File: src/rtl/pc_sequencer_pkg.sv
// Shared types and constants for the fetch-path program-counter sequencer.
// Latency: n/a (declarations only).
// Backpressure: n/a.
package pc_sequencer_pkg;

    localparam int PC_W = 4;

    typedef enum logic [1:0] {
        ST_BOOT  = 2'd0,
        ST_ISSUE = 2'd1,
        ST_HOLD  = 2'd2
    } state_t;

endpackage

File: src/rtl/pc_sequencer_adder.sv
// Add-by-one incrementer producing the next sequential PC.
// Latency: combinational.
// Backpressure: none; the carry-out is dropped so the PC wraps modulo 2^PC_W.
module add_by_one_adder
    import pc_sequencer_pkg::*;
(
    input  logic [PC_W-1:0] a,
    output logic [PC_W-1:0] s
);

    assign s = a + {{(PC_W-1){1'b0}}, 1'b1};

endmodule

File: src/rtl/pc_sequencer.sv
// Program-counter sequencer: issues pc to fetch, handles branch redirect, stall and wrap.
// Latency: pc advances on the edge after an accept; wrap/redirected pulse the cycle after.
// Backpressure: pc is held stable while fetch_valid & !fetch_ready; stall gates fetch_valid.
module pc_sequencer
    import pc_sequencer_pkg::*;
#(
    parameter logic [PC_W-1:0] RESET_PC = 4'h0,
    parameter logic [PC_W-1:0] LAST_PC  = 4'hF
) (
    input  logic            clk,
    input  logic            rst_n,
    input  logic            stall,
    input  logic            branch_en,
    input  logic [PC_W-1:0] branch_target,
    input  logic            fetch_ready,
    output logic            fetch_valid,
    output logic [PC_W-1:0] pc,
    output logic            wrap,
    output logic            redirected
);

    state_t            state, state_nxt;
    logic [PC_W-1:0]   pc_nxt;
    logic [PC_W-1:0]   pc_plus1;
    logic              branch_pending, branch_pending_nxt;
    logic [PC_W-1:0]   pending_target, pending_target_nxt;
    logic              wrap_nxt, redirected_nxt;
    logic              accept;

    add_by_one_adder u_inc (
        .a (pc),
        .s (pc_plus1)
    );

    // Stall suppresses valid directly so a stalled ISSUE cycle can never be accepted.
    assign fetch_valid = (state == ST_ISSUE) && !stall;
    assign accept      = fetch_valid && fetch_ready;

    // State, pc, pending branch and pulse registers.
    always_ff @(posedge clk or negedge rst_n) begin
        if (!rst_n) begin
            state          <= ST_BOOT;
            pc             <= RESET_PC;
            branch_pending <= 1'b0;
            pending_target <= RESET_PC;
            wrap           <= 1'b0;
            redirected     <= 1'b0;
        end else begin
            state          <= state_nxt;
            pc             <= pc_nxt;
            branch_pending <= branch_pending_nxt;
            pending_target <= pending_target_nxt;
            wrap           <= wrap_nxt;
            redirected     <= redirected_nxt;
        end
    end

    // Next-state FSM plus prioritised next-pc mux (branch > pending > wrap > increment).
    always_comb begin
        state_nxt          = state;
        pc_nxt             = pc;
        branch_pending_nxt = branch_pending;
        pending_target_nxt = pending_target;
        wrap_nxt           = 1'b0;
        redirected_nxt     = 1'b0;

        case (state)
            ST_BOOT:  state_nxt = stall ? ST_HOLD : ST_ISSUE;
            ST_ISSUE: if (stall) state_nxt = ST_HOLD;
            ST_HOLD:  if (!stall) state_nxt = ST_ISSUE;
            default:  state_nxt = ST_BOOT;
        endcase

        if (accept) begin
            if (branch_en) begin
                pc_nxt             = branch_target;
                branch_pending_nxt = 1'b0;
                redirected_nxt     = 1'b1;
            end else if (branch_pending) begin
                pc_nxt             = pending_target;
                branch_pending_nxt = 1'b0;
                redirected_nxt     = 1'b1;
            end else if (pc == LAST_PC) begin
                pc_nxt   = RESET_PC;
                wrap_nxt = 1'b1;
            end else begin
                pc_nxt = pc_plus1;
            end
        end else if (branch_en) begin
            // pc is on the fetch bus in ISSUE, so a redirect must wait for the accept;
            // in BOOT/HOLD nothing is presented and the target can be loaded at once.
            if (state == ST_ISSUE) begin
                branch_pending_nxt = 1'b1;
                pending_target_nxt = branch_target;
            end else begin
                pc_nxt             = branch_target;
                branch_pending_nxt = 1'b0;
                redirected_nxt     = 1'b1;
            end
        end
    end

    param_order_a: assert property (@(posedge clk) LAST_PC >= RESET_PC);
    pulse_excl_a:  assert property (@(posedge clk) disable iff (!rst_n) !(wrap && redirected));

endmodule
File: config.mk
export PLATFORM = ihp-sg13g2
export DESIGN_NAME = pc_sequencer
export DESIGN_NICKNAME = d
export VERILOG_FILES = /design/src/rtl/pc_sequencer_pkg.sv /design/src/rtl/pc_sequencer_adder.sv /design/src/rtl/pc_sequencer.sv
export SDC_FILE = /design/constraint.sdc
export NUM_CORES = 1
export LEC_CHECK = 0
export ABC_AREA = 1
export BUFFER_PORTS_ARGS = -buffer_cell sg13g2_buf_4
export CAP_MARGIN = 0
export CORE_AREA = 18 18 81 84
export CTS_CLUSTER_DIAMETER = 40
export DETAILED_ROUTE_END_ITERATION = 10
export DIE_AREA = 0 0 99 102
export GPL_ROUTABILITY_DRIVEN = 0
export PLACE_DENSITY = 0.5
export REMOVE_ABC_BUFFERS = 1
export SLEW_MARGIN = 20
export SYNTH_ARGS = -nofsm -noshare
export SYNTH_HDL_FRONTEND = slang
export SYNTH_HIERARCHICAL = 1
export SYNTH_SLANG_ARGS = --single-unit
export TNS_END_PERCENT = 10
File: constraint.sdc
create_clock -name clk -period 0.9 [get_ports clk]
set_input_delay 0.135 -clock clk [delete_from_list [all_inputs] [get_ports clk]]
set_output_delay 0.135 -clock clk [all_outputs]
set_load 0.05 [all_outputs]
==> reports/metrics.cfg, run 1 <==
[status]
status=completed

[setup_path]
slowest_delay_ps=220
crit_family=simple AND/OR/NAND/NOR gates
worstSetupPathType=register to register
end_kind=register
cp_max_fo=8
cp_data_arrival_time_ps=930
cpMostUsedCell=nand2_1
path_cells=inv_2, nor2_2, nand3_1, buf_4, nor2_2, nand2_1, nand2_1, nand2_1
worst-path-buf-inv=2
cp.required_ps=970
cp-start-kind=register
cpMaxStageDelayCell=dfrbpq_2

[synthesis]
synth.area.mux_share=0
synth_compound_area_frac=0.0685
ys_ff_latch=13
synth.largest_area_cell=dfrbpq_1
synth_comb_area_leader=simple AND/OR/NAND/NOR gates
synth_cell_types=17
synth_xor_area_frac=0.0219
synthTopCellsByCount=30 x nand2_1, 14 x nor2_1, 13 x dfrbpq_1
yosysMostFrequentCell=nand2_1
ys_top_cells_by_area=dfrbpq_1 48%, nand2_1 16%, nor2_1 7.7%
yosysTopAreaCellShare=0.481
synth_area_per_cell_um2=13.5
ys_warn_count=4
synth-simple-area-share=0.375
synth_flop_cell=dfrbpq_1
synthCells=98
netlist_area_um2=1320
ys_seq_area_frac=0.481

[sta]
fin_crit_ps=856
tightestPinTransition_ps=127
rsz0062_at_grt=yes
timing.slew.headroom=0.949
drv_fanout=0
hold_viol=0
clock_skew_ps=4.34
period_share=0.952
slew_viol_final=0
setup_violations=0
finalSetupTns_ps=0
timing.fmax_ghz=1.17

[floorplanning]
initial_core_util=0.330
taps=0
core-area_um2=4010
fp.dieArea_um2=10100
die_w_um=99
pin_count=16
rows=17
die_h_um=102

[cells_and_area]
finalInstanceArea_um2=1690
drive_above_1_share=0.315
fillers=276
n_antenna_cell=0
finalNetCount=137
area_growth_pct=27.7
final_cells=127

[grt]
grt_max_degree=9
antenna_found_initial=0
grt_pass1_wl_mm=3.94
grt_pass1_vias=708
grt.total_usage=0.0362
overflow=0

[drt]
via_count=643
wl_metal4_um=24
firstDrtPassIters=4
drc_errors=0
ant_nets=0
wire_per_inst_um=18.6
dr_wl_metal3_mm=1.04
routed_via_density=5.06
wl_metal2_mm=1.29
drt-total-wl_mm=2.36
drt_iter0_markers=23

[clocking]
cts_buffers=3
ctsHoldBuffers=0
path_clk_slew_ps=80
clock_sinks=13
clock_latency_ps=170
cts_max_level=1
ctsRootBufferMaster=buf_2
cts_tree=built
cts_buffer_depth=2

[placed_design]
portBuffers=15
placed_area_um2=1600
dp_hpwl_mm=1.89
dp_cells=121

[power]
ir_worst_vdd_uv=6330
leakage_nw=148
power_mw=1.45
p_per_area_nw_per_um2=858

[worst_hold_path]
holdCritPathClass=input port to register

[job]
maxCapViolations=0

final cells by class:
class                   count  area (um2)  share of cell area
flip-flops and latches     13         644               0.381
multi-input cells          74         639               0.378
clock buffers               3        27.2              0.0161
repair buffers             26         319               0.189
inverters                  10        56.2              0.0333
clock inverters             1        5.44             0.00322
through the flow:
step           worst slack [ps]   util  hold slack (ps)
2_1_floorplan             -60.8      -              188
3_5_place_dp               15.5  0.400              276
5_1_grt                   -25.9  0.422             61.7
3_3_place_gp               24.7  0.400              269
6_report                   43.5  0.422             88.4
4_1_cts                    4.35  0.409             76.4
timing repair:
item	in CTS	in global routing
setup buffers	0	2
setup endpoints to repair	3	5
gates resized for setup	3	10
pin swaps	0	7
layout by cell type, fill, tap and decap left out, drive strengths merged:
cell,instances
nand2,33
buf,29
nor2,16
dfrbpq,13
inv,11
a21oi,6
nor2b,6
nand2b,4
o21ai,4
nand3,2
and2,1
xor2,1
xnor2,1
registers in the layout (all words and copies together), names as in the netlist:
register	flops
redirected	1
wrap	1
pc	4
branch_pending	1
pending_target	4
state	2
worst paths after layout:
check	to	slack (ps)	cells past startpoint	startpoint
worst min register to register	state[0]$_DFFE_PN0P_	300	1	state[0]$_DFFE_PN0P_
worst max register to register	pc[2]$_DFFE_PN0P_	40	8	state[0]$_DFFE_PN0P_
min in group asynchronous	pending_target[2]$_DFFE_PN0P_	170	1	rst_n
worst min-delay path	state[0]$_DFFE_PN0P_	90	2	stall
worst max-delay path	pc[2]$_DFFE_PN0P_	40	8	state[0]$_DFFE_PN0P_
max in group asynchronous	branch_pending$_DFFE_PN0P_	550	2	rst_n
kinds of logic after synthesis:
logic type             after synthesis
XOR/XNOR                             2
buffers and inverters               11
AO/OA/AOI/OAI                       10
flip-flops                          13
AND/OR/NAND/NOR                     62
power breakdown:
part | total [mW] | internal, mW | switching [mW]
sequential | 0.913 | 0.872 | 0.0408
clock | 0.189 | 0.0705 | 0.118
combinational | 0.348 | 0.159 | 0.189
total | 1.45 | 1.10 | 0.348
metal layers:
metal	vias to the layer above	share of wire	global-route usage
Metal1	366	-	-
Metal2	271	0.55	0.0884
Metal3	6	0.44	0.0591
Metal4	0	0.010	0
Metal5	-	0	0
(Power assumes the default switching activity.)
==> inputs of run 2 (changes only) <==
GPL_TIMING_DRIVEN = 0   (was not set)
RECOVER_POWER = 25   (was not set)
==> run 2 against run 1 <==
- first-iteration DRC count rose by 120%
- non-clock buffer count increased by 3
- clock power barely moved
- core utilization up 0.77 points
- cell area rose by 1.8%
==> reports/metrics.cfg, run 2 (synthesized netlist as in run 1, its figures left out) <==
[sta]
drv_fanout=0  ; unchanged
hold_viol=0  ; unchanged
finalSetupTns_ps=0  ; unchanged
fin_crit_ps=851  ; -5.87 ps
slew_viol_final=0  ; unchanged
tightestPinTransition_ps=237  ; +110 ps
rsz0062_at_grt=yes
timing.fmax_ghz=1.18  ; +0.69%
clock_skew_ps=1.12  ; -3.23 ps
period_share=0.945  ; -0.00652
setup_violations=0  ; unchanged
timing.slew.headroom=0.905  ; -0.0439

[worst_hold_path]
worstHoldStart=stall
holdCritPathClass=input port to register

[cells_and_area]
drive_above_1_share=0.300  ; -0.0150
multi_input_area_um2=651  ; +2.0%
n_antenna_cell=0  ; unchanged
final_cells=130  ; +2.4%
reg_top3=pc: 4 flops, pending_target: 4 flops, state: 2 flops
register_area_um2=644  ; unchanged
final_util=0.429  ; +0.00769
mostFrequentLayoutCells=27 x nand2_1, 14 x buf_4, 12 x nor2_1, 12 x buf_1, 10 x inv_1
final_common_cell=nand2_1
area_growth_pct=30.0
fillers=265  ; -4.0%
finalNetCount=140  ; +2.2%

[setup_path]
slowest_delay_ps=210  ; about the same
end_kind=register
cp_data_arrival_time_ps=910  ; -20 ps
cpMostUsedCell=nand2_1
cpMaxStageDelayCell=dfrbpq_2
cp.required_ps=960  ; about the same
crit_path_start=state[0]$_DFFE_PN0P_
path_cells=inv_2, nor2_2, nand3_1, buf_4, buf_2, a21oi_2, nand2_1, nand2_1
cp-start-kind=register
r2r-start=state[0]$_DFFE_PN0P_
cp_max_fo=5  ; -3
worstSetupPathType=register to register

[status]
status=completed

[drt]
wl_metal4_um=12  ; -50%
routed_via_density=4.99  ; -1.4%
drc_errors=0  ; unchanged
ant_nets=0  ; unchanged
firstDrtPassIters=2  ; -2
wl_metal2_mm=1.31  ; +1.5%
via_count=649  ; +0.93%
dr_wl_metal3_mm=1.11  ; +6.2%
wire_per_inst_um=18.7  ; +0.71%
drt-total-wl_mm=2.44  ; +3.1%
drt_iter0_markers=51  ; +120%

[clocking]
path_clk_slew_ps=80  ; about the same
ctsRootBufferMaster=buf_2
cts_buffers=3  ; unchanged
clock_sinks=13  ; unchanged
ctsHoldBuffers=0  ; unchanged
cts_max_level=1  ; unchanged
cts_tree=built
clock_latency_ps=170  ; about the same
cts_buffer_depth=2  ; unchanged

[grt]
overflow=0  ; unchanged
antenna_found_initial=0  ; unchanged
grt.total_usage=0.0381  ; +0.00188
grt_max_degree=9  ; unchanged
grt_pass1_wl_mm=4.04  ; +2.6%
grt_pass1_vias=691  ; -2.4%

[power]
p_switching_uw=349  ; +0.24%
power_mw=1.45  ; about the same
ir_worst_vdd_uv=16200  ; +160%
power_frac_clock=0.132  ; +0.002
pwr-share-seq=0.630  ; about the same
combPwrFrac=0.238  ; -0.002
power.internal_mw=1.10  ; -0.13%
p_per_area_nw_per_um2=842  ; -1.8%
swShare=0.241  ; +0.000680
leakage_nw=150  ; +1.3%

[floorplanning]
taps=0  ; unchanged
rows=17  ; unchanged
pin_count=16  ; unchanged
die_h_um=102  ; unchanged
initial_core_util=0.330  ; unchanged
die_w_um=99  ; unchanged
fp.dieArea_um2=10100  ; unchanged
core-area_um2=4010  ; unchanged

[placed_design]
portBuffers=15  ; unchanged
dp_hpwl_mm=1.83  ; -3.0%
dp_cells=115  ; -5.0%

[job]
maxCapViolations=0  ; unchanged

==> run 2: path summary, 6_finish.rpt <==
kind                                   endpoint  slack (ps)  cells after the start
max in group asynchronous  redirected$_DFF_PN0_         360                      2
min                        state[0]$_DFFE_PN0P_          90                      2
min in group asynchronous     pc[2]$_DFFE_PN0P_         440                      2
min reg2reg                state[0]$_DFFE_PN0P_         290                      1
max                           pc[1]$_DFFE_PN0P_          50                      8
max reg2reg                   pc[1]$_DFFE_PN0P_          50                      8
==> run 2: layout make-up <==
type	instances	area share
clock buffer	3	0.0158
clock inverter	1	0.00316
inverter	10	0.0327
multi-input combinational	74	0.378
sequential	13	0.374
timing repair buffer	29	0.196
==> run 2: what timing repair did <==
| action | CTS | global route |
|---|---|---|
| gates resized for setup | 3 | 11 |
| setup buffers | 3 | 8 |
| endpoints found under the setup margin | 11 | 7 |
| pin swaps | 0 | 2 |
==> run 2: routing by layer <==
layer   global-route usage  share of wire
Metal2              0.0950           0.54
Metal3              0.0606           0.46
Metal4                   0         0.0049
Metal5                   0              0
==> run 2: metrics by stage <==
| stage | cell area [um2] | hold WS, ps | worst slack [ps] |
|---|---|---|---|
| global route | 1720 | 65.9 | -36.7 |
| finish | 1720 | 86.1 | 49.4 |
| CTS | 1620 | 75.8 | 1.33 |
| global placement | 1530 | 273 | -107 |
| floorplan | 1310 | 188 | -60.8 |
| detailed placement | 1550 | 275 | -141 |
==> run 2: power groups by stage <==
stage	sequential, mW	clock, mW	combinational, mW
after floorplan	0.972	0	0.149
after global placement	0.933	0	0.294
after detailed placement	0.930	0	0.305
after CTS	0.917	0.203	0.311
after global routing	0.918	0.225	0.388
final	0.913	0.192	0.345
==> run 2: critical path, delay by kind of cell, from the launching register on <==
kind,cells,cell delay [ps]
simple gates,4,240
buf+inv,3,230
flops,1,210
compound gates,1,60
